Note: the PDK is modified. The flow below ran on IHP SG13G2 with a modified .lib file, in which the cells' delays, pin capacitances and power were randomly rescaled. The results are therefore not those of the original IHP SG13G2. The other PDK files (.lef, .gds, wire RC) are unchanged.

==> src/rtl/instr_fetch_queue.sv <==
`default_nettype none
// ============================================================================
// Module   : instr_fetch_queue
// Brief    : Instruction prefetcher. Issues one outstanding fetch at a time,
//            buffers returned words with their PCs in a circular queue, and
//            flushes on redirect, discarding any stale in-flight response.
// Revision : 1.0 - initial release
// ============================================================================
module instr_fetch_queue #(
    parameter int          DEPTH    = 4,
    parameter logic [63:0] RESET_PC = 64'h0
) (
    input  logic        clk,
    input  logic        reset,
    output logic        imem_req,
    output logic [63:0] imem_addr,
    input  logic        imem_gnt,
    input  logic        imem_rvalid,
    input  logic [31:0] imem_rdata,
    input  logic        redirect,
    input  logic [63:0] redirect_pc,
    output logic        out_valid,
    input  logic        out_ready,
    output logic [31:0] out_instr,
    output logic [63:0] out_pc
);

    localparam int PW = $clog2(DEPTH);
    localparam int CW = PW + 1;

    typedef enum logic [1:0] {
        S_RUN  = 2'd0,
        S_WAIT = 2'd1,
        S_DROP = 2'd2
    } state_t;

    state_t         r_state;
    state_t         w_state_nxt;
    logic [63:0]    r_pc;
    logic [63:0]    r_pend_pc;
    logic [63:0]    r_q_pc    [DEPTH];
    logic [31:0]    r_q_instr [DEPTH];
    logic [PW-1:0]  r_wptr;
    logic [PW-1:0]  r_rptr;
    logic [CW-1:0]  r_count;

    logic           w_req;
    logic           w_fire;
    logic           w_empty;
    logic           w_full;
    logic           w_pop;
    logic           w_push;
    logic [CW:0]    w_cnt_after;
    logic           w_unused;

    assign w_unused    = &{1'b0, redirect_pc[1:0]};
    assign w_empty     = (r_count == '0);
    assign w_full      = (r_count == CW'(DEPTH));
    // A redirect freezes the consumer side so the flush wins cleanly.
    assign w_pop       = ~w_empty & out_ready & ~redirect;
    assign w_push      = (r_state == S_WAIT) & imem_rvalid & ~redirect;
    // Occupancy once the arriving word lands; decides back-to-back issue.
    assign w_cnt_after = {1'b0, r_count} + (CW+1)'(1) - (CW+1)'(w_pop);

    assign imem_req    = w_req & ~reset;
    assign imem_addr   = r_pc;
    assign w_fire      = imem_req & imem_gnt;

    assign out_valid   = ~w_empty;
    assign out_instr   = w_empty ? 32'h0 : r_q_instr[r_rptr];
    assign out_pc      = w_empty ? 64'h0 : r_q_pc[r_rptr];

    // Next-state and request generation for the single-outstanding protocol.
    always_comb begin
        w_state_nxt = r_state;
        w_req       = 1'b0;
        case (r_state)
            S_RUN: begin
                w_req = ~w_full & ~redirect;
                if (w_req && imem_gnt) begin
                    w_state_nxt = S_WAIT;
                end
            end
            S_WAIT: begin
                if (redirect) begin
                    w_state_nxt = imem_rvalid ? S_RUN : S_DROP;
                end else if (imem_rvalid) begin
                    w_req       = (w_cnt_after < (CW+1)'(DEPTH));
                    w_state_nxt = (w_req && imem_gnt) ? S_WAIT : S_RUN;
                end
            end
            S_DROP: begin
                if (imem_rvalid) begin
                    w_state_nxt = S_RUN;
                end
            end
            default: w_state_nxt = S_RUN;
        endcase
    end

    // FSM state register.
    always_ff @(posedge clk or posedge reset) begin
        if (reset) begin
            r_state <= S_RUN;
        end else begin
            r_state <= w_state_nxt;
        end
    end

    // Fetch PC advances on each accepted request; redirect realigns it.
    always_ff @(posedge clk or posedge reset) begin
        if (reset) begin
            r_pc      <= RESET_PC;
            r_pend_pc <= 64'h0;
        end else begin
            if (redirect) begin
                r_pc <= {redirect_pc[63:2], 2'b00};
            end else if (w_fire) begin
                r_pc <= r_pc + 64'd4;
            end
            if (w_fire) begin
                r_pend_pc <= r_pc;
            end
        end
    end

    // Queue pointers and occupancy; redirect empties the queue.
    always_ff @(posedge clk or posedge reset) begin
        if (reset) begin
            r_wptr  <= '0;
            r_rptr  <= '0;
            r_count <= '0;
        end else if (redirect) begin
            r_wptr  <= '0;
            r_rptr  <= '0;
            r_count <= '0;
        end else begin
            if (w_push) begin
                r_wptr <= r_wptr + PW'(1);
            end
            if (w_pop) begin
                r_rptr <= r_rptr + PW'(1);
            end
            r_count <= r_count + CW'(w_push) - CW'(w_pop);
        end
    end

    // Queue storage; contents are only visible through count, so no reset.
    always_ff @(posedge clk) begin
        if (w_push) begin
            r_q_pc[r_wptr]    <= r_pend_pc;
            r_q_instr[r_wptr] <= imem_rdata;
        end
    end

endmodule
`default_nettype wire

==> config.mk <==
export PLATFORM = ihp-sg13g2
export DESIGN_NAME = instr_fetch_queue
export DESIGN_NICKNAME = d
export VERILOG_FILES = /design/src/rtl/instr_fetch_queue.sv
export SDC_FILE = /design/constraint.sdc
export NUM_CORES = 1
export LEC_CHECK = 0
export ABC_AREA = 0
export BUFFER_PORTS_ARGS = -buffer_cell sg13g2_buf_4
export CAP_MARGIN = 10
export CELL_PAD_IN_SITES_DETAIL_PLACEMENT = 2
export CELL_PAD_IN_SITES_GLOBAL_PLACEMENT = 2
export CORE_ASPECT_RATIO = 1.4
export CORE_MARGIN = 22
export CORE_UTILIZATION = 47
export CTS_BUF_LIST = sg13g2_buf_8
export CTS_CLUSTER_SIZE = 6
export DETAILED_ROUTE_END_ITERATION = 10
export LIB_FILES = /design/modified/sg13g2_stdcell_typ_1p20V_25C.lib
export PLACE_DENSITY = 0.86
export SLEW_MARGIN = 5
export SYNTH_ARGS = -nofsm -noshare
export SYNTH_HDL_FRONTEND = slang
export SYNTH_SLANG_ARGS = --single-unit
==> constraint.sdc <==
create_clock -name clk -period 11.4 [get_ports clk]
set_clock_uncertainty 0.2 [all_clocks]
set_input_delay 1.14 -clock clk [delete_from_list [all_inputs] [get_ports clk]]
set_output_delay 1.14 -clock clk [all_outputs]
set_load 0.02 [all_outputs]
==> ihp-sg13g2_excerpts/config.mk <==
# Excerpt of ihp-sg13g2/config.mk
# The design's config.mk overrides what is set with ?=.
export DONT_USE_CELLS += \
sg13g2_lgcp_1 \
sg13g2_sighold \
sg13g2_slgcp_1 \
sg13g2_dfrbp_2
export MIN_ROUTING_LAYER    ?= Metal2
export MAX_ROUTING_LAYER    ?= Metal5
==> ihp-sg13g2_excerpts/tech.lef <==
# Excerpt of ihp-sg13g2/lef/sg13g2_tech.lef
LAYER Metal2
  TYPE ROUTING ;
  DIRECTION VERTICAL ;
  PITCH 0.48 ;
  WIDTH 0.20 ;
END Metal2
LAYER Metal3
  TYPE ROUTING ;
  DIRECTION HORIZONTAL ;
  PITCH 0.42 ;
  WIDTH 0.20 ;
END Metal3
LAYER Metal4
  TYPE ROUTING ;
  DIRECTION VERTICAL ;
  PITCH 0.48 ;
  WIDTH 0.20 ;
END Metal4
LAYER Metal5
  TYPE ROUTING ;
  DIRECTION HORIZONTAL ;
  PITCH 0.42 ;
  WIDTH 0.20 ;
END Metal5
# Excerpt of ihp-sg13g2/lef/sg13g2_stdcell.lef
SITE CoreSite
  CLASS CORE ;
  SIZE 0.48 BY 3.78 ;
END CoreSite
==> ihp-sg13g2_excerpts/setRC.tcl <==
# Excerpt of ihp-sg13g2/setRC.tcl
# kohm/um and pF/um, for estimates until the routed wires are extracted.
set_layer_rc -layer Metal2 -resistance 2.53519E-03 -capacitance 1.69121E-04
set_layer_rc -layer Metal3 -resistance 1.54329E-03 -capacitance 1.82832E-04
set_layer_rc -layer Metal4 -resistance 6.31424E-04 -capacitance 1.66454E-04
set_layer_rc -layer Metal5 -resistance 6.84051E-04 -capacitance 8.57431E-05
set_wire_rc -signal -resistance 2.07259E-03 -capacitance 1.73072E-04
set_wire_rc -clock -resistance 2.48603E-03 -capacitance 1.44812E-04
==> ihp-sg13g2_excerpts/modified/cells.lib <==
/* modified .lib (not the original values) */
/* An excerpt, not the whole library; the values are the modified ones that the flow read. It holds,
   for a selection of cell families, the type with the most total area after synthesis of run 1.
   Some cells of the worst setup path after layout of run 1 are included. Delay tables are given for
   some arcs of that path, cut to the rows and columns near its slews and loads. Where several
   tables fit an arc's edges, the slowest sets its delay; tables that set no delay on this path are
   left out. The other tables are samples, cut to their first index points. Other cells, attributes
   and tables are omitted. */
/* /design/modified/sg13g2_stdcell_typ_1p20V_25C.lib (modified) */
library (sg13g2_stdcell_typ_1p20V_25C) {
  delay_model : table_lookup;
  capacitive_load_unit (1,pf);
  leakage_power_unit : "1pW";
  time_unit : "1ns";
  voltage_unit : "1V";
  nom_voltage : 1.2;
  power_lut_template (POWER_7x7ds1) {
    variable_1 : input_transition_time;
    variable_2 : total_output_net_capacitance;
  }
  lu_table_template (TIMING_DELAY_7x7ds1) {
    variable_1 : input_net_transition;
    variable_2 : total_output_net_capacitance;
  }
  power_lut_template (passive_POWER_7x1ds1) {
    variable_1 : input_transition_time;
  }
  cell (sg13g2_a21o_1) {
    area : 12.7008;
    cell_leakage_power : 256.44;
    pin (X) {
      direction : "output";
      function : "((A1*A2)+B1)";
      timing () {
        related_pin : "A1";
        timing_sense : positive_unate;
        timing_type : combinational;
        cell_rise (TIMING_DELAY_7x7ds1) {
          index_1 ("0.0186, 0.0966");
          index_2 ("0.001, 0.0234, 0.039");
          values ( \
            "0.105807, 0.198413, 0.25607", \
            "0.152802, 0.245571, 0.303201" \
          );
        }
      }
    }
    pin (A1) {
      direction : "input";
      capacitance : 0.00274476;
    }
    pin (A2) {
      direction : "input";
      capacitance : 0.00283541;
    }
    pin (B1) {
      direction : "input";
      capacitance : 0.00265795;
    }
  }
  cell (sg13g2_and4_1) {
    area : 14.5152;
    cell_leakage_power : 197.482;
    pin (X) {
      direction : "output";
      function : "(A*B*C*D)";
      timing () {
        related_pin : "A";
        timing_sense : positive_unate;
        timing_type : combinational;
        cell_rise (TIMING_DELAY_7x7ds1) {
          index_1 ("0.0186, 0.0966, 0.174");
          index_2 ("0.001, 0.0234, 0.039");
          values ( \
            "0.133126, 0.23008, 0.283395", \
            "0.168316, 0.266073, 0.319293", \
            "0.197057, 0.295887, 0.349461" \
          );
        }
      }
    }
    pin (A) {
      direction : "input";
      capacitance : 0.00194321;
    }
    pin (B) {
      direction : "input";
      capacitance : 0.00204655;
    }
    pin (C) {
      direction : "input";
      capacitance : 0.00204278;
    }
    pin (D) {
      direction : "input";
      capacitance : 0.0020493;
    }
  }
  cell (sg13g2_buf_1) {
    area : 7.2576;
    cell_leakage_power : 291.237;
    pin (X) {
      direction : "output";
      function : "A";
      timing () {
        related_pin : "A";
        timing_sense : positive_unate;
        timing_type : combinational;
        cell_rise (TIMING_DELAY_7x7ds1) {
          index_1 ("0.174, 0.3294, 0.6408");
          index_2 ("0.0648, 0.108");
          values ( \
            "0.375025, 0.532452", \
            "0.416314, 0.573556", \
            "0.476364, 0.633022" \
          );
        }
      }
      internal_power () {
        related_pin : "A";
        rise_power (POWER_7x7ds1) {
          index_1 ("0.0186, 0.0966, 0.174");
          index_2 ("0.001, 0.0234, 0.039");
          values ( \
            "0.00497155, 0.00532825, 0.00531908", \
            "0.00473545, 0.00502783, 0.00509464", \
            "0.0047685, 0.00498299, 0.00499049" \
          );
        }
      }
    }
    pin (A) {
      direction : "input";
      capacitance : 0.00160701;
    }
  }
  cell (sg13g2_buf_4) {
    area : 14.5152;
    pin (X) {
      direction : "output";
      function : "A";
      timing () {
        related_pin : "A";
        timing_sense : positive_unate;
        timing_type : combinational;
        cell_rise (TIMING_DELAY_7x7ds1) {
          index_1 ("0.0966, 0.174");
          index_2 ("0.001, 0.0936, 0.156");
          values ( \
            "0.147456, 0.248054, 0.305423", \
            "0.18611, 0.289948, 0.347095" \
          );
        }
      }
    }
    pin (A) {
      direction : "input";
      capacitance : 0.00262853;
    }
  }
  cell (sg13g2_dfrbpq_1) {
    area : 48.9888;
    cell_leakage_power : 1312.03;
    pin (Q) {
      direction : "output";
      function : "IQ";
      timing () {
        related_pin : "CLK";
        timing_sense : non_unate;
        timing_type : rising_edge;
        cell_rise (TIMING_DELAY_7x7ds1) {
          index_1 ("0.0186, 0.0966");
          index_2 ("0.039, 0.0648");
          values ( \
            "0.291359, 0.370416", \
            "0.333447, 0.412111" \
          );
        }
      }
    }
    pin (CLK) {
      direction : "input";
      capacitance : 0.00213265;
      internal_power () {
        rise_power (passive_POWER_7x1ds1) {
          index_1 ("0.0186, 0.0966, 0.174");
          values ( \
            "0.0163493, 0.0157775, 0.0158166" \
          );
        }
      }
    }
    pin (D) {
      direction : "input";
      capacitance : 0.00109311;
    }
    pin (RESET_B) {
      direction : "input";
      capacitance : 0.00391673;
    }
    ff (IQ,IQN) {
      clear : "RESET_B'";
      clocked_on : "CLK";
      next_state : "D";
    }
  }
  cell (sg13g2_inv_1) {
    area : 5.4432;
    cell_leakage_power : 89.4645;
    pin (Y) {
      direction : "output";
      function : "!(A)";
      timing () {
        related_pin : "A";
        timing_sense : negative_unate;
        timing_type : combinational;
        cell_rise (TIMING_DELAY_7x7ds1) {
          index_1 ("0.0186, 0.0966");
          index_2 ("0.001, 0.0234, 0.039");
          values ( \
            "0.0240607, 0.0993294, 0.14992", \
            "0.0466051, 0.149033, 0.20164" \
          );
        }
      }
    }
    pin (A) {
      direction : "input";
      capacitance : 0.00223661;
    }
  }
  cell (sg13g2_mux2_1) {
    area : 18.144;
    cell_leakage_power : 573.97;
    pin (X) {
      direction : "output";
      function : "(!S*A0)+(S*A1)";
      internal_power () {
        related_pin : "S";
        rise_power (POWER_7x7ds1) {
          index_1 ("0.0186, 0.0966");
          index_2 ("0.001, 0.0234");
          values ( \
            "0.00744295, 0.00775504", \
            "0.00736805, 0.00766432" \
          );
        }
      }
    }
    pin (A0) {
      direction : "input";
      capacitance : 0.00236347;
    }
    pin (A1) {
      direction : "input";
      capacitance : 0.00245192;
    }
    pin (S) {
      direction : "input";
      capacitance : 0.00429276;
    }
  }
  cell (sg13g2_mux4_1) {
    area : 38.1024;
    pin (X) {
      direction : "output";
      function : "(A0*(!S0*!S1))+(A1*(S0*!S1))+(A2*(!S0*S1))+(A3*(S0*S1))";
      timing () {
        related_pin : "S0";
        timing_sense : positive_unate;
        timing_type : combinational;
        when : "(!A2 * A3 * S1)";
        cell_rise (TIMING_DELAY_7x7ds1) {
          index_1 ("0.3294, 0.6408, 1.263");
          index_2 ("0.001, 0.0234");
          values ( \
            "0.357931, 0.491987", \
            "0.456168, 0.602254", \
            "0.588467, 0.760883" \
          );
        }
      }
    }
    pin (A0) {
      direction : "input";
      capacitance : 0.00236504;
    }
    pin (A1) {
      direction : "input";
      capacitance : 0.00234578;
    }
    pin (A2) {
      direction : "input";
      capacitance : 0.00236389;
    }
    pin (A3) {
      direction : "input";
      capacitance : 0.00241639;
    }
    pin (S0) {
      direction : "input";
      capacitance : 0.00701146;
    }
    pin (S1) {
      direction : "input";
      capacitance : 0.00426534;
    }
  }
  cell (sg13g2_nand2_1) {
    area : 7.2576;
    cell_leakage_power : 138.118;
    pin (Y) {
      direction : "output";
      function : "!(A*B)";
      timing () {
        related_pin : "A";
        timing_sense : negative_unate;
        timing_type : combinational;
        cell_rise (TIMING_DELAY_7x7ds1) {
          index_1 ("0.0186, 0.0966, 0.174");
          index_2 ("0.001, 0.0234, 0.039");
          values ( \
            "0.0240811, 0.0920719, 0.137902", \
            "0.0463279, 0.137284, 0.184748", \
            "0.0574301, 0.173106, 0.22624" \
          );
        }
      }
    }
    pin (A) {
      direction : "input";
      capacitance : 0.00253962;
    }
    pin (B) {
      direction : "input";
      capacitance : 0.00262075;
    }
  }
  cell (sg13g2_nor2b_1) {
    area : 9.072;
    cell_leakage_power : 285.265;
    pin (Y) {
      direction : "output";
      function : "!(A+!B_N)";
      timing () {
        related_pin : "B_N";
        timing_sense : positive_unate;
        timing_type : combinational;
        cell_rise (TIMING_DELAY_7x7ds1) {
          index_1 ("0.0966, 0.174, 0.3294");
          index_2 ("0.001, 0.0234, 0.039");
          values ( \
            "0.112809, 0.253574, 0.34995", \
            "0.135878, 0.276837, 0.373177", \
            "0.168696, 0.310507, 0.407072" \
          );
        }
      }
    }
    pin (A) {
      direction : "input";
      capacitance : 0.00266037;
    }
    pin (B_N) {
      direction : "input";
      capacitance : 0.002062;
    }
  }
  cell (sg13g2_o21ai_1) {
    area : 9.072;
    cell_leakage_power : 160.833;
    pin (Y) {
      direction : "output";
      function : "!((A1+A2)*B1)";
      timing () {
        related_pin : "A1";
        timing_sense : negative_unate;
        timing_type : combinational;
        cell_rise (TIMING_DELAY_7x7ds1) {
          index_1 ("0.0186, 0.0966, 0.174");
          index_2 ("0.001, 0.0234, 0.039");
          values ( \
            "0.101599, 0.339913, 0.503096", \
            "0.144929, 0.389169, 0.552781", \
            "0.173104, 0.431323, 0.595534" \
          );
        }
      }
    }
    pin (A1) {
      direction : "input";
      capacitance : 0.00252866;
    }
    pin (A2) {
      direction : "input";
      capacitance : 0.00250545;
    }
    pin (B1) {
      direction : "input";
      capacitance : 0.00240722;
    }
  }
  cell (sg13g2_or4_1) {
    area : 14.5152;
    cell_leakage_power : 336.335;
    pin (X) {
      direction : "output";
      function : "(A+B+C+D)";
      timing () {
        related_pin : "A";
        timing_sense : positive_unate;
        timing_type : combinational;
        cell_rise (TIMING_DELAY_7x7ds1) {
          index_1 ("0.0186, 0.0966, 0.174");
          index_2 ("0.001, 0.0234, 0.039");
          values ( \
            "0.114835, 0.233225, 0.308339", \
            "0.188071, 0.306201, 0.381341", \
            "0.238678, 0.358907, 0.433774" \
          );
        }
      }
    }
    pin (A) {
      direction : "input";
      capacitance : 0.00199264;
    }
    pin (B) {
      direction : "input";
      capacitance : 0.00192281;
    }
    pin (C) {
      direction : "input";
      capacitance : 0.00189758;
    }
    pin (D) {
      direction : "input";
      capacitance : 0.00183436;
    }
  }
  cell (sg13g2_tiehi) {
    area : 7.2576;
    cell_leakage_power : 72.5826;
    pin (L_HI) {
      direction : "output";
      function : "1";
    }
  }
  cell (sg13g2_xnor2_1) {
    area : 14.5152;
    cell_leakage_power : 432.383;
    pin (Y) {
      direction : "output";
      function : "!(A^B)";
      timing () {
        related_pin : "A";
        timing_sense : non_unate;
        timing_type : combinational;
        cell_rise (TIMING_DELAY_7x7ds1) {
          index_1 ("0.0186, 0.0966");
          index_2 ("0.001, 0.0234");
          values ( \
            "0.0957371, 0.32809", \
            "0.144211, 0.384706" \
          );
        }
      }
    }
    pin (A) {
      direction : "input";
      capacitance : 0.00399147;
    }
    pin (B) {
      direction : "input";
      capacitance : 0.0036127;
    }
  }
}
(results with the modified .lib)
# After elaboration in Yosys (flattened, before gate mapping)
# Memories as Yosys holds them, arrays and structs flattened.
# Cells that the tools add are included.
dict set report word_totals {
  register_bits 137
  latch_bits 0
  ram_bits 384
  mem_bits_ro 0
  input_bits 102
  out_inout_bits 162
  word_cells 62
  mem_count 2
}
dict set report op_classes {
  n_addsub 7
  multipliers 0
  div 0
  n_lt_le_gt_ge 1
  eq_ne 6
  shift 0
  n_mux 21
  bitwise_logic 11
  reduce_logical 8
}
# memory depth width read_ports rd_clocked_by_memory_dff write_ports line
set memory_table {}
lappend memory_table {r_q_pc 4 64 1 0 1 41} ;# logic [63:0] r_q_pc [DEPTH];
lappend memory_table {r_q_instr 4 32 1 0 1 42} ;# logic [31:0] r_q_instr [DEPTH];
# operator n
set op_table {}
lappend op_table {{$mux 64} 3}
lappend op_table {{$add 64x3->64 const B} 1}
lappend op_table {{$mux 32} 1}
lappend op_table {{$mux 2} 9}
lappend op_table {{$and 1x1->1} 7}
lappend op_table {{$pmux 2 s3} 1}
lappend op_table {{$reduce_bool 2->1} 3}
lappend op_table {{$mux 1} 5}
lappend op_table {{$add 2x1->2 const B} 2}
lappend op_table {{$add 3x1->4 const B} 1}
lappend op_table {{$lt 4x3->1 const B} 1}
lappend op_table {{$ne 2x2->1 const B} 2}
lappend op_table {{$not 1->1} 4}
lappend op_table {{$sub 4x1->4} 1}
lappend op_table {{$add 3x1->3} 1}
lappend op_table {{$eq 3x3->1 const B} 1}
lappend op_table {{$logic_not 3->1} 1}
lappend op_table {{$mux 3} 1}
lappend op_table {{$ne 3x3->1 const B} 1}
lappend op_table {{$reduce_and 3->1} 1}
lappend op_table {{$sub 3x1->3} 1}
lappend op_table {{$eq 2x1->1 const B} 1}
lappend op_table {{$eq 2x2->1 const B} 1}
lappend op_table {{$logic_and 1x1->1} 2}
lappend op_table {{other kinds (2)} 2}

# Logic depth before layout (Yosys ltp)
# Gate-level depths: netlist of run 1.
dict set report depth {
  ltp_word 13
  depth_mapped 12
  depth_no_buf 6
}

# Least setup slack after synthesis of run 1
# No wires, ideal clock.
dict set report synth_path {
  path_type {input to register}
  start {input port reset}
  end {register r_pc[39] (netlist: imem_addr[39])}
  setup_time_ps 138
  arrival_ps 4227
  required_ps 11062
  path_slack_ps 6835
  cell_stages 8
  path_buffers 3
  path_cell_list {buf_1 -> inv_1 -> nand2_1 -> buf_1 -> buf_1 -> nor4_2 -> a21o_1 -> nand3_1}
}
dict set report synth_between {
  elab_chain_cells 4
}
# item line
set synth_rtl {}
lappend synth_rtl {{from (decl)} 14} ;# input logic reset,
lappend synth_rtl {{$not 1->1} 65} ;# assign imem_req = w_req & ~reset;
lappend synth_rtl {{$and 1x1->1} 65}
lappend synth_rtl {{$and 1x1->1} 67} ;# assign w_fire = imem_req & imem_gnt;
lappend synth_rtl {{$reduce_bool 2->1 (no source line)} n/a}
lappend synth_rtl {{to (signal assigned)} 117} ;# r_pc <= {redirect_pc[63:2], 2'b00};
lappend synth_rtl {{to (signal assigned)} 119} ;# r_pc <= r_pc + 64'd4;
lappend synth_rtl {{to (decl)} 39} ;# logic [63:0] r_pc;
# Every way passes these cells.
# A chain may end at the register's enable or synchronous reset.

# Worst setup path in the final report of run 1
dict set report layout_path {
  start {register r_rptr[0]}
  end {output port out_pc[2]}
}
dict set report layout_between {
  elab_chain_cells 2
}
# item line
set layout_rtl {}
lappend layout_rtl {{from (decl)} 44} ;# logic [PW-1:0] r_rptr;
lappend layout_rtl {{from (signal assigned)} 142} ;# r_rptr <= r_rptr + PW'(1);
lappend layout_rtl {{$mem_v2 4x64} n/a}
lappend layout_rtl {{$mux 64} 71} ;# assign out_pc = w_empty ? 64'h0 : r_q_pc[r_rptr];
lappend layout_rtl {{to (decl)} 25} ;# output logic [63:0] out_pc
# Every way passes these cells.

# The excerpt's cells in the synthesized netlist of run 1
# cell n area_um2
set synth_cells_by_type {}
lappend synth_cells_by_type {dfrbpq_1 509 24935.3}
lappend synth_cells_by_type {mux2_1 416 7547.9}
lappend synth_cells_by_type {mux4_1 94 3581.6}
lappend synth_cells_by_type {buf_1 199 1444.3}
lappend synth_cells_by_type {nor2b_1 111 1007.0}
lappend synth_cells_by_type {o21ai_1 90 816.5}
lappend synth_cells_by_type {nand2_1 96 696.7}
lappend synth_cells_by_type {buf_4 27 391.9}
lappend synth_cells_by_type {a21o_1 18 228.6}
lappend synth_cells_by_type {inv_1 42 228.6}
lappend synth_cells_by_type {or4_1 10 145.2}
lappend synth_cells_by_type {xnor2_1 9 130.6}
lappend synth_cells_by_type {and4_1 8 116.1}
lappend synth_cells_by_type {tiehi 1 7.3}
lappend synth_cells_by_type {{types not in the excerpt (22)} 316 3341.3}
lappend synth_cells_by_type {{all cells} 1946 44618.9}

# Cell delays on the worst setup path of the routed design of run 1
# With extracted wires. A load is pins plus wire; the timer also models wire resistance, so a delay can differ from the table's value at that load.
dict set report layout_path_start {
  path_type {register to output}
  launch_clk_at_ns 0.4485
}
# cell arc edges wire_delay_in_ns in_slew_ns fanout output_load_pF cell_delay_ns
set layout_arcs {}
lappend layout_arcs {dfrbpq_1 CLK->Q rise->rise 0.0000 0.0369 6 0.0536 0.3450}
lappend layout_arcs {buf_1 A->X rise->rise 0.0009 0.2436 8 0.0866 0.4720}
lappend layout_arcs {buf_1 A->X rise->rise 0.0018 0.4658 8 0.0720 0.4683}
lappend layout_arcs {buf_1 A->X rise->rise 0.0014 0.3896 8 0.0814 0.4860}
lappend layout_arcs {buf_1 A->X rise->rise 0.0039 0.4386 7 0.0833 0.5026}
lappend layout_arcs {mux4_1 S0->X rise->rise 0.0034 0.4486 1 0.0099 0.4505}
lappend layout_arcs {nor2b_1 B_N->Y rise->rise 0.0002 0.1057 1 0.0126 0.1886}
lappend layout_arcs {buf_4 A->X rise->rise 0.0003 0.1440 1 0.0240 0.1965}
dict set report layout_capture {
  arrival_ns 3.5701
  required_ns 10.0600
  path_slack_ns 6.4899
}

(results with the modified .lib)
==> results list, run 1 <==
* Result of the run: complete, but fails checks
- Violated checks: max-fanout violations
- Post-synthesis cell area: ~45000 µm²
- TritonCTS clock tree: done
* Class of the most critical setup path: register to output pin
- Buffers inserted during clock tree synthesis total just over 100.
* Critical Path AT: 3.57 ns
- DRC violations left: 0
- R2R depth: 10
- Hold-fix buffers at CTS: 0
- Worst slew slack as a fraction of its limit: 0.678
- In this run the deepest clock path goes through 3 buffers.
- For this run, the total global-route usage over all layers was measured as 0.105.
- Critical Path End Type: output pin
- 0 antenna diodes ended up in the layout.
* Initial antenna violation count: 0
* Setup Total Neg Slack: 0 ns
* Pin count of the biggest net entering global routing: 17
- VDD sags by at most 2.45 mV.
- The design received a total of 0 well taps at floorplan.
- Of the available clock period, the critical path in the final layout requires 0.431.
* Final Total Pwr: ~0.0058 W
* Detailed placement HPWL: between 70000 and 80000 µm
* Clock-pin slew reported for the worst setup and hold paths after clock tree synthesis: around 0.04 ns
* Core region area: 94400 µm²
- Power spread over the standard cell area amounts to between 100 and 150 nW/µm².
* Number of cells upsized or downsized after cts: 0
- The tree built by TritonCTS fans out to around 510 sinks.
- For this run, the top clock speed supported by timing is roughly 0.2 GHz.
- Before antenna repair, the detailed router went through 4 iterations.
* Time the final worst path needs with I/O delays and setup: ~4.9 ns
- The share of total power dissipated in sequential elements is 0.729.
* Source of the worst hold timing path: r_pend_pc[49]
- Number of max-cap violations: 0
- Worst Hold Endpoint: r_pend_pc[49]
- Number of setup violations in the final report: 0
- In this run the clock root is driven by a sg13g2_buf_8.
- For this run, the number of Yosys warnings is 1.
- Setup repair after global routing missed its margin: false
- Pins over their fanout limit: 1
* Proportion of power drawn by the clock network: 0.179
- Number of global-route vias before repair: 18400
* Startpoint kind of the worst setup timing path: register
- The H-tree was split into 4 levels.
- In the synthesized netlist, the number of instances is 1946.
* Number of synthesized register bits: 509
- Of the cells placed in the final design, the portion with a size suffix greater than 1 is 0.149.
* Wire length of the first global-routing pass: about 150000 µm
* Total via count after detailed routing: around 16000
- Synthesis instantiated 36 different standard cells from the library.
- Across all register-to-register paths, the minimum setup slack is approximately 8.0 ns.
* Routed wire per std cell: about 39 µm
- Once the clock tree was built, the setup fixing pass inserted 0 buffers.
* Number of cells traversed by the worst hold path: 2
- Part of the Yosys area used for sequential elements: 0.559
- The die covers roughly 120000 µm².
- Internal power comes to 0.00507 W.
- Origin of the critical flop-to-flop path: r_state[0]
- Combinational group share of total power: 0.092
* Req. time, crit path: just over 10 ns
* Compound-Gate Fraction of Synth Area: 0.0314
- In the final design database the tool counted between 2000 and 3000 nets.
* Leakage: between 4000 and 5000 nW
* Combinational family with the most area after synthesis: multiplexers
- The min-delay analysis places its worst path in the category register to register.
- Post-route standard cell area excluding fillers: roughly 52000 µm²
- Critical register-to-register path endpoint: r_q_pc[1][58]
- Num rows: between 90 and 100
- Routability-driven placement finished with a final weighted congestion of about 0.56.
- DRT Wirelength: 99600 µm
* Initial core utilization: 0.473
- Input/output buffers: 257
- Tightest Pin Transition: just over 0.8 ns
* Number of endpoints with negative hold slack in the final report: 0
* Multiplexer share of the synthesized area: 0.249
* Chip width: a little over 300 µm
- Xor and xnor area share after synthesis: 0.00423
- Primary flip-flop cell chosen by synthesis mapping: sg13g2_dfrbpq_1
* Cell Area, Placed: 49700 µm²
- In this run the remaining antenna-violating nets after routing total 0.
- Reported net switching power: ~0.00077 W
- After detailed routing, the number of vias per cell comes to ~6.2.
- Count of final max-slew check failures: 0
- Avg Cell Area, Syn: around 23 µm²
- Switching portion of total power: 0.132
* Iteration-0 DRC count of the detailed router: ~730
- CP max FO: 8
* Fraction of synthesized cell area taken by the top area cell type: 0.559
* Number of placed I/O pins: roughly 260
* Global route overflow: 0
- Insertion delay to the later sink of the worst-skew pair: 0.46 ns
* Cell types occupying the most area after synthesis: sg13g2_dfrbpq_1 56%, sg13g2_mux2_1 17%, sg13g2_mux4_1 8.0%
- Overall die height: a little over 400 µm
- Largest area contributor in the netlist: sg13g2_dfrbpq_1
- Of the total synthesized cell area, the portion taken by AND, OR, NAND and NOR gates is 0.0895.
- From synthesis to final layout, the design area changed by 17.3%.
-- worst max path at each step --
stage | slack [ns] | end | from
floorplan | 6.83 | imem_addr[39] | reset
global placement | 6.85 | imem_addr[61] | redirect
detailed placement | 6.70 | r_q_pc[1][57] | redirect
CTS | 6.34 | out_pc[2] | r_rptr[0]
global route | 6.14 | out_pc[2] | r_rptr[0]
finish | 6.49 | out_pc[2] | r_rptr[0]
-- area by class of cell --
cell class / instances / area (µm²)
Clock buffer: 113 / 2670
Fill cell: 5168 / 42100
Tie cell: 380 / 2760
Timing Repair Buffer: 437 / 5040
Inverter: 42 / 229
Multi-Input combinational cell: 1085 / 16700
Sequential cell: 509 / 24900
Clock inverter: 1 / 5.44
-- per-stage QoR --
stage               hold WS (ns)   util  instances  setup slack (ns)
finish                     0.171  0.554       2567              6.49
global route               0.198  0.554       2567              6.14
CTS                        0.179  0.554       2567              6.34
detailed placement         0.171  0.526       2453              6.70
global placement           0.150  0.526       2453              6.85
floorplan                  0.175      -       2324              6.83
-- cells in the final DEF (no fill, tap or decap), types with 4 or more instances in the layout --
master,netlist,layout
sg13g2_buf_8,10,113
sg13g2_nand4_1,24,24
sg13g2_nor3_1,18,18
sg13g2_buf_4,27,257
sg13g2_and3_1,4,4
sg13g2_nor2_1,27,27
sg13g2_or3_1,7,7
sg13g2_nor4_2,8,8
sg13g2_nand3_1,34,34
sg13g2_tielo,1,4
sg13g2_mux4_1,94,94
sg13g2_and2_1,10,10
sg13g2_xnor2_1,9,9
sg13g2_nand2b_1,20,20
sg13g2_tiehi,1,376
sg13g2_and4_1,8,8
sg13g2_nor2b_1,111,111
sg13g2_xor2_1,4,4
sg13g2_dfrbpq_1,509,509
sg13g2_or4_1,10,10
sg13g2_mux2_1,416,416
sg13g2_inv_1,42,43
sg13g2_nand2_1,96,96
sg13g2_buf_1,199,180
sg13g2_a21oi_1,11,11
sg13g2_a22oi_1,21,21
sg13g2_o21ai_1,90,90
sg13g2_a21o_1,18,18
sg13g2_nand3b_1,24,24
sg13g2_nor4_1,14,14
-- power groups by stage --
stage	logic (W)	clock network, W	registers [W]
final	0.000537	0.00104	0.00426
after global routing	0.000586	0.00112	0.00429
after detailed placement	0.000533	0	0.00430
after global placement	0.000516	0	0.00428
after floorplan	0.000430	0	0.00421
after CTS	0.000541	0.00105	0.00426
-- flip-flops by register name (all words and copies together), names as in the netlist --
| register | flops |
|---|---|
| r_state | 2 |
| r_q_instr | 128 |
| r_wptr | 2 |
| imem_addr | 62 |
| r_rptr | 2 |
| r_count | 3 |
| r_q_pc | 248 |
| r_pend_pc | 62 |
-- cell usage after synthesis, types with 7 or more instances --
| master | instances |
|---|---|
| sg13g2_inv_1 | 42 |
| sg13g2_dfrbpq_1 | 509 |
| sg13g2_nor2_1 | 27 |
| sg13g2_xnor2_1 | 9 |
| sg13g2_nand2b_1 | 20 |
| sg13g2_buf_1 | 199 |
| sg13g2_o21ai_1 | 90 |
| sg13g2_or3_1 | 7 |
| sg13g2_nor4_2 | 8 |
| sg13g2_a21oi_1 | 11 |
| sg13g2_buf_2 | 72 |
| sg13g2_nand3b_1 | 24 |
| sg13g2_or4_1 | 10 |
| sg13g2_mux4_1 | 94 |
| sg13g2_buf_8 | 10 |
| sg13g2_nand3_1 | 34 |
| sg13g2_a21o_1 | 18 |
| sg13g2_a22oi_1 | 21 |
| sg13g2_mux2_1 | 416 |
| sg13g2_nand4_1 | 24 |
| sg13g2_buf_4 | 27 |
| sg13g2_nor2b_1 | 111 |
| sg13g2_nand2_1 | 96 |
| sg13g2_nor3_1 | 18 |
| sg13g2_and4_1 | 8 |
| sg13g2_and2_1 | 10 |
| sg13g2_nor4_1 | 14 |
-- logic make-up after synthesis --
family | after synthesis
DFF | 509
AOI/OAI and AO/OA | 142
other | 2
muxes | 510
and+or+nand+nor | 420
buffers and inverters | 350
xor gates and xnor gates | 13
-- worst max-delay path, stage by stage (launching register included) --
cell             delay (ns)
sg13g2_dfrbpq_1        0.34
sg13g2_buf_1           0.47
sg13g2_buf_1           0.47
sg13g2_buf_1           0.49
sg13g2_buf_1           0.50
sg13g2_mux4_1          0.45
sg13g2_nor2b_1         0.19
sg13g2_buf_4           0.20
-- metal layers --
metal | GRT usage | part of all wire | wire length (µm)
Metal2 | 0.266 | 0.55 | 54900
Metal3 | 0.164 | 0.44 | 43600
Metal4 | 0.000657 | 0.011 | 1080
Metal5 | 0 | 0 | 0
No activity file was read; power rests on OpenSTA's default activity.
==> run 2, diff against run 1 <==
- ABC_AREA: 0 -> 1
- CORE_UTILIZATION: 47 -> 40
- PLACE_DENSITY: 0.86 -> 0.82
- clock period: 11.4 -> 4.74 ns (I/O delays scaled with it)
(results with the modified .lib)
==> run 2 against run 1 <==
Compared with the run above:
- the flow still finishes with violations (max-fanout violations)
- critical path depth grew 10
- clock-buffer cell count stayed put
- register-to-register slack got worse by 6.8 ns
- largest cell class unchanged
- design area increased by 2.3%
- die area grew 14%
- first-iteration DRC count is 1.8% higher
==> results list, run 2 <==
* Result of the run: complete, but fails checks
- The final reports fail on max-fanout violations.
- Cell with the largest stage delay on the worst path: sg13g2_dlygate4sd3_1
- The wire length of the first global-routing pass was 165000 µm (+10%).
- The per-cell routed wire length is 29.9 µm (-23%).
* Post-synthesis cell area: 44200 µm² (-0.90%)
- The number of endpoints with negative hold slack in the final report is 0 (unchanged).
* Max clock buf depth: 3 (unchanged)
* Buffer and inverter count on the worst path: 9 (+4)
- The count of unique library cells instantiated by Yosys is 30 (-17%).
* Clock-pin slew reported for the worst setup and hold paths after clock tree synthesis: 0.04 ns (about the same)
* Number of placed I/O pins: 264 (unchanged)
- The number of register bits inferred by synthesis was 509 (unchanged).
- The fraction of synthesized cell area taken by the top area cell type was 0.564 (+0.00510).
- The maximum number of pins on one net before global-route repair came to 17 (unchanged).
- Synth warn: 1 (unchanged)
- The number of core rows came to 103 (+7.3%).
- Number of cells upsized or downsized after cts: 0 (unchanged)
- The relative slew slack came to 0.803 (+0.126).
- The global route total overflow came to 0 (unchanged).
- The transition time at the pin with the least slew margin was 0.493 ns (-0.315 ns).
- The routed design could run at a clock period as short as ~3.6 ns.
* Critical Path AT: 3.69 ns (+0.12 ns)
- The required time reported for the critical path endpoint came to 4.84 ns (-5.22 ns).
- The peak per-stage delay on the critical path came to 0.47 ns (-0.03 ns).
- The via count of the first global-routing pass is 22700 (+23%).
* Remaining antenna violation count: 0 (unchanged)
* Insertion delay to the later sink of the worst-skew pair: 0.46 ns (about the same)
* Post-synthesis instance total: 2782 (+43%)
- Number of H-tree branching levels: 4 (unchanged)
* Root Buffer: sg13g2_buf_8
- Maximum clock rate: about 0.28 GHz
* Avg Vias per Cell: 5.70 (-8.6%)
- The per-instance average area after synthesis was 15.9 µm² (-31%).
- The post-layout worst setup margin was 1.16 ns (-5.33 ns).
* Count of final max-slew check failures: 0 (unchanged)
- The number of max-cap violations was 0 (unchanged).
- The largest registers in the layout are r_q_pc x248, r_q_instr x128.
- Final GP Congestion: 0.556 (-1.1%)
- The first-pass detailed-route iteration total was 5 (+1).
- Overall die height: 437 µm (+7.1%)
- The count of vias placed by the detailed router is 20400 (+27%).
- The number of antenna cells inserted came to 0 (unchanged).
- The setup-violating endpoint count in the final report was 0 (unchanged).
- Critical Path End Type: register
- The post-DP HPWL came to 85000 µm (+11%).
- The full die area is 142000 µm² (+14%).
- Initial antenna violation count: 0 (unchanged)
* Worst path most repeated cell: sg13g2_buf_1
* Startpoint kind of the worst setup timing path: primary input
* Most instantiated cells after synthesis: 562 x sg13g2_nand2_1, 562 x sg13g2_o21ai_1, 509 x sg13g2_dfrbpq_1
- Setup repair after global routing left no endpoint under its margin.
- Period utilisation layout: 0.756
- Relative to the synthesized area, the layout overhead comes to 21.1%.
- The largest voltage drop on the vdd net was 8.80 mV (+260%).
* Count of placed standard cells in the final layout, fillers left out: 3574 (+39%)
- Reg with most FFs: r_q_pc
- Class of the tightest hold or removal check: primary input to register
- The number of instances in the placed design is 3448 (+41%).
* CP max FO: 8 (unchanged)
- The worst setup path is of the primary input to register kind.
- Ranked by total cell area, the synthesized netlist is headed by sg13g2_dfrbpq_1 56%, sg13g2_o21ai_1 12%, sg13g2_nand2_1 9.2%.
- The total wire length was 107000 µm (+7.3%).
* Pins over their fanout limit: 1 (unchanged)
* Top delay family on crit path: buffers and inverters
* DP Worst Slack: 1.13 ns (-5.56 ns)
- TritonCTS built the clock tree.
- The number of buffers inserted during clock tree synthesis came to 102 (unchanged).
* Setup Total Neg Slack: 0 ns (unchanged)
- The overall routing resource usage was 0.0976 (-0.00737).
* Chain of cells forming the critical path: dlygate4sd3_1, buf_4, inv_1, nand2_1, nand3_1, nand2b_1, o21ai_1, nand2_1, nor2b_1, buf_2, buf_1, buf_1, buf_1, buf_1, buf_1, nand2_1, o21ai_1
- Part of the Yosys area used for sequential elements: 0.564 (+0.00510)
- Largest area contributor in the netlist: sg13g2_dfrbpq_1
* Worst hold slack: 0.0582 ns (-0.112 ns)
* Number of flip-flops in the largest register: 248 (unchanged)
- The number of input and output port buffers inserted is 257 (unchanged).
* Iteration-0 DRC count of the detailed router: 739 (+1.8%)
* Total power divided by cell area: 316 nW/µm² (+180%)
- Primary flip-flop cell chosen by synthesis mapping: sg13g2_dfrbpq_1
- Initial core utilization: 0.404 (-0.0682)
- The final net count came to 3666 (+38%).
* Commonest cells after routing, fill and taps aside: 562 x sg13g2_nand2_1, 562 x sg13g2_o21ai_1, 509 x sg13g2_dfrbpq_1
* Leakage: 5290 nW (+19%)
* Layout cell share with drive strength beyond 1: 0.107 (-0.0414)
- The placeable core region came to 109000 µm² (+16%).
* DRC violations left: 0 (unchanged)
- The number of tap instances is 0 (unchanged).
* Chip width: 325 µm (+6.8%)
- Clock net sink count: 509 (unchanged)
run 2: cell types whose count changed in the layout (fill, tap and decap cells not counted), moves of 17 or more:
cell             delta
sg13g2_a21oi_1    +189
sg13g2_nand3b_1    -21
sg13g2_nand2_1    +466
sg13g2_a22oi_1     +26
sg13g2_nor2b_1    -102
sg13g2_nand3_1     +38
sg13g2_mux4_1      -94
sg13g2_nor2_1     +100
sg13g2_buf_1      +107
sg13g2_inv_1      +220
sg13g2_a21o_1      -17
sg13g2_o21ai_1    +472
sg13g2_mux2_1     -322
run 2: area by class of cell:
class	count	area [µm²]
multi-input combinational	1748	15700
tie	380	2760
clock buffer	113	2670
fill	7057	55800
inverter	262	1430
timing repair buffer	561	6050
clock inverter	1	5.44
sequential	509	24900
run 2: what timing repair did:
| action | in CTS | in global routing |
|---|---|---|
| setup buffers | 0 | 0 |
| hold buffers | 5 | 7 |
| endpoints found under the hold margin | 5 | 9 |
run 2: kinds of logic (layout without fill, tap and decap cells):
| family | count (synthesis) | count (layout) | synth area share |
|---|---|---|---|
| AND/OR/NAND/NOR | 832 | 832 | 0.144 |
| XOR/XNOR | 12 | 12 | 0.00394 |
| AO/OA/AOI/OAI | 810 | 810 | 0.168 |
| multiplexers | 94 | 94 | 0.0386 |
| other | 2 | 380 | 0.000328 |
| flip-flops | 509 | 509 | 0.564 |
| buffers and inverters | 523 | 937 | 0.0809 |
run 2: through the flow:
stage	util	area [µm²]	total power (W)
after floorplan	-	47000	0.0132
after global placement	0.463	50700	0.0143
after detailed placement	0.463	50700	0.0145
after CTS	0.489	53400	0.0170
after global routing	0.490	53500	0.0176
final	0.490	53500	0.0169
run 2: per-layer routing:
layer | global-route usage | up-vias | wire [µm]
Metal5 | 0 | - | 0
Metal4 | 0.000181 | 0 | 737
Metal3 | 0.154 | 136 | 47100
Metal2 | 0.246 | 9523 | 59000
Metal1 | - | 10700 | -
run 2: tightest hold or removal path, cell delays in order:
cell and delay [ns]:
sg13g2_buf_4 0.09, sg13g2_nor2_1 0.07, sg13g2_a21oi_1 0.05
run 2: final timing paths:
kind                       depth (start not counted)            from             to  slack, ns
max in group asynchronous                          7           reset  imem_addr[37]       2.56
max                                               17        redirect  r_pend_pc[18]       1.16
min                                                3  redirect_pc[3]   imem_addr[3]       0.06
min in group asynchronous                          2           reset  imem_addr[19]       0.32
min reg2reg                                        2   r_q_pc[3][19]  r_q_pc[3][19]       0.13
max reg2reg                                       13    imem_addr[3]  imem_addr[53]       1.23
run 2: power by group:
group / switching [W] / internal (W) / total [W]
clock network: 0.00100 / 0.00151 / 0.00252
registers: 0.000398 / 0.0110 / 0.0114
logic: 0.00176 / 0.00127 / 0.00303
==> run 3, diff against run 2 <==
- ABC_AREA: 1 -> 0
- CORE_UTILIZATION: 40 -> 44
- PLACE_DENSITY: 0.82 -> 0.81
- clock period: 4.74 -> 3.5 ns (I/O delays scaled with it)
(results with the modified .lib)
==> run 3 against run 2 <==
Compared with the run above:
- the flow still finishes with violations (max-fanout violations)
- via count is 20% lower
- final cell count is 25% lower
- worst setup slack worse by 0.70 ns
- design area is 0.97% higher
- non-clock buffer count is 7 lower
- register-to-register slack worse by 0.54 ns
- clock-buffer cell count stayed put
- critical path type unchanged
- largest power group unchanged
==> results list, run 3 (synthesized netlist as in run 1, its figures left out) <==
- The required time reported for the critical path endpoint was 3.62 ns (-1.22 ns).
- Top delay family on crit path: compound AO/OA/AOI/OAI gates
* Antenna Cells: 0 (unchanged)
- TritonCTS built the clock tree.
- The post-placement setup slack is 0.489 ns (-0.646 ns).
- Fraction of the core area covered by cells at the end of the flow: 0.537 (+0.0477)
- Area added between synthesis and finish: 21.1% (about the same)
- Detailed placement HPWL: 77300 µm (-9.1%)
- Total via count after detailed routing: 16400 (-20%)
* N_taps: 0 (unchanged)
- Commonest non-fill, non-tap cell in the layout: sg13g2_dfrbpq_1
* Origin of the critical flop-to-flop path: imem_addr[3]
- Cell internal pwr: 0.0166 W (+20%)
* Setup Total Neg Slack: 0 ns (unchanged)
* Multi-input logic area: 16700 µm² (+6.5%)
- The Metal2 wire length is 56500 µm (-4.3%).
- The final reports fail on max-fanout violations.
- The starting utilization of the core area came to 0.444 (+0.0391).
* Registers with the highest flip-flop counts: r_q_pc x248, r_q_instr x128
* Final worst-path setup slack: 0.458 ns (-0.697 ns)
* Number of global-route vias before repair: 18700 (-17%)
* Critical Path End Type: register
* Insertion delay to the later sink of the worst-skew pair: 0.46 ns (about the same)
* Drt first pass iters: 4 (-1)
- Wire length of the first global-routing pass: 152000 µm (-8.0%)
- The number of max-fanout violations in the final report came to 1 (unchanged).
- Number of max-cap violations: 0 (unchanged)
- Count of placed standard cells in the final layout, fillers left out: 2684 (-25%)
- The residual antenna-violating net count after detailed routing came to 0 (unchanged).
- The path class of the tightest hold or removal check is primary input to register.
- The number of DRC markers in iteration 0 came to 635 (-14%).
* DRT Wirelength: 102000 µm (-4.8%)
* Number of H-tree branching levels: 4 (unchanged)
* Filler cell count in the final layout: 5613 (-20%)
- The horizontal die dimension was 313 µm (-3.6%).
- Tracing the worst setup path back leads to its startpoint at imem_rvalid.
* Setup repair after global routing missed its margin: false
- DRC violations left: 0 (unchanged)
- Routed wire per std cell: 37.9 µm (+27%)
- Total routing usage reported by global routing: 0.100 (+0.00256)
* Count of final max-slew check failures: 0 (unchanged)
- Number of endpoints with negative hold slack in the final report: 0 (unchanged)
- Tightest Pin Transition: 0.628 ns (+0.135 ns)
* Placed insts: 2478 (-28%)
* CP max FO: 8 (unchanged)
- Critical Path AT: 3.16 ns (-0.53 ns)
- The routed via count divided by cell count was 6.10 (+6.9%).
- Derived from the worst setup path, the maximum achievable clock frequency is between 0.3 and 0.4 GHz.
- The number of buffers inserted during clock tree synthesis came to 102 (unchanged).
* Period utilisation layout: 0.869
* Total die area: 132000 µm² (-7.3%)
* Total area of sequential cells: 24900 µm² (unchanged)
- The count of cells resized by post-cts repair was 0 (unchanged).
- The switching component of the power was 0.00253 W (-20%).
- The y dimension of the die came to 421 µm (-3.8%).
* Input/output buffers: 257 (unchanged)
- The number of antenna violations at the first check in global routing was 0 (unchanged).
- Relative contribution of sequential cells to total power: 0.727 (+0.055)
- The power density normalized to cell area was 353 nW/µm² (+12%).
- The final net count was 2776 (-24%).
- Number of setup violations in the final report: 0 (unchanged)
* Num rows: 99 (-3.9%)
- Final GP Congestion: 0.556 (unchanged)
* Time the final worst path needs with I/O delays and setup: between 3 and 4 ns
* Number of flip-flops in the largest register: 248 (unchanged)
- Slowest cell delay on critical path: 0.67 ns (+0.20 ns)
- Routed length on Metal3: 43900 µm (-6.9%)
* Commonest cells after routing, fill and taps aside: 509 x sg13g2_dfrbpq_1, 416 x sg13g2_mux2_1, 376 x sg13g2_tiehi
* Reg with most FFs: r_q_pc
* Layout cell share with drive strength beyond 1: 0.148 (+0.0405)
- The routed wire length on Metal4 is 1330 µm (+80%).
* Result of the run: complete, but fails checks
* Pin count of the biggest net entering global routing: 17 (unchanged)
* Clock-pin slew reported for the worst setup and hold paths after clock tree synthesis: 0.04 ns (about the same)
- Root Buffer: sg13g2_buf_8
- Worst hold slack: 0.0645 ns (+0.00627 ns)
- The total leakage power is 4870 nW (-7.9%).
- Global route overflow: 0 (unchanged)
* Startpoint kind of the worst setup timing path: primary input
* Switching portion of total power: 0.132 (-0.0546)
- Buffer and inverter count on the worst path: 3 (-6)
- Core region area: 101000 µm² (-8.0%)
* Proportion of power drawn by the clock network: 0.178 (+0.029)
- Number of placed I/O pins: 264 (unchanged)
- Traced cell by cell, the critical path runs through dlygate4sd3_1, buf_4, nand3b_1, nor2_2, a22oi_1, o21ai_1, buf_1, o21ai_1, or3_1.
* Worst path most repeated cell: sg13g2_o21ai_1
- In this run the most critical hold path is launched from redirect_pc[21].
- The number of sinks handled by clock tree synthesis came to 509 (unchanged).
* Max clock buf depth: 3 (unchanged)
- Worst slew slack as a fraction of its limit: 0.750 (-0.0536)
* Largest voltage drop on the vdd net: 5.96 mV (-32%)
- Combinational group share of total power: 0.095 (-0.084)
- The worst setup path is of the primary input to register kind.
- The slowest stage of the critical path belongs to the cell sg13g2_o21ai_1.
-- run 3: cell count changes in the layout (fill, tap and decap cells not counted), moves of 96 or more --
cell | previous run | this run
sg13g2_nor2b_1 | 9 | 111
sg13g2_mux2_1 | 94 | 416
sg13g2_inv_1 | 263 | 42
sg13g2_nand2_1 | 562 | 96
sg13g2_o21ai_1 | 562 | 90
sg13g2_nor2_1 | 127 | 27
sg13g2_a21oi_1 | 200 | 11
sg13g2_buf_1 | 287 | 191
-- run 3: per-layer routing --
layer	part of all wire	vias to the layer above	track usage
Metal5	0.000049	-	0
Metal4	0.013	2	0.00341
Metal3	0.43	122	0.156
Metal2	0.56	7861	0.252
Metal1	-	8380	-
-- run 3: what timing repair did --
item / 4_1_cts / 5_1_grt
hold buffers: 90 / 2
endpoints found under the hold margin: 189 / 2
setup endpoints to repair: 0 / 0
setup buffers: 0 / 0
-- run 3: power by group through the flow --
stage / combinational (W) / sequential, W / clock, W
floorplan: 0.00140 / 0.0137 / 0
global placement: 0.00171 / 0.0140 / 0
detailed placement: 0.00174 / 0.0140 / 0
CTS: 0.00182 / 0.0139 / 0.00344
global route: 0.00198 / 0.0140 / 0.00367
finish: 0.00181 / 0.0139 / 0.00340
-- run 3: per-stage QoR --
stage / cell area, µm² / power (W)
after floorplan: 47400 / 0.0151
after global placement: 49900 / 0.0157
after detailed placement: 49900 / 0.0158
after CTS: 54000 / 0.0192
after global routing: 54100 / 0.0196
final: 54100 / 0.0191
-- run 3: final cells by class --
class | instances | area share
tie | 380 | 0.0510
sequential | 509 | 0.461
clock inverter | 1 | 0.000101
clock buffer | 113 | 0.0493
multi-input combinational | 1085 | 0.309
timing repair buffer | 554 | 0.125
inverter | 42 | 0.00426
-- run 3: final timing paths --
kind,to,slack [ns],cells past startpoint
worst min register to register,r_pend_pc[40],0.18,2
worst max-delay path,imem_addr[61],0.46,9
min in group asynchronous,r_state[1],0.57,3
worst max register to register,imem_addr[45],0.69,7
worst min-delay path,imem_addr[21],0.06,3
max in group asynchronous,r_pend_pc[30],0.76,9
-- run 3: worst reg2reg max path: stages (launching register included) --
cell,delay [ns]
sg13g2_dfrbpq_1,0.29
sg13g2_nand4_1,0.40
sg13g2_nor4_2,0.42
sg13g2_buf_1,0.33
sg13g2_nand2_1,0.27
sg13g2_nor4_2,0.40
sg13g2_a22oi_1,0.22
sg13g2_o21ai_1,0.11
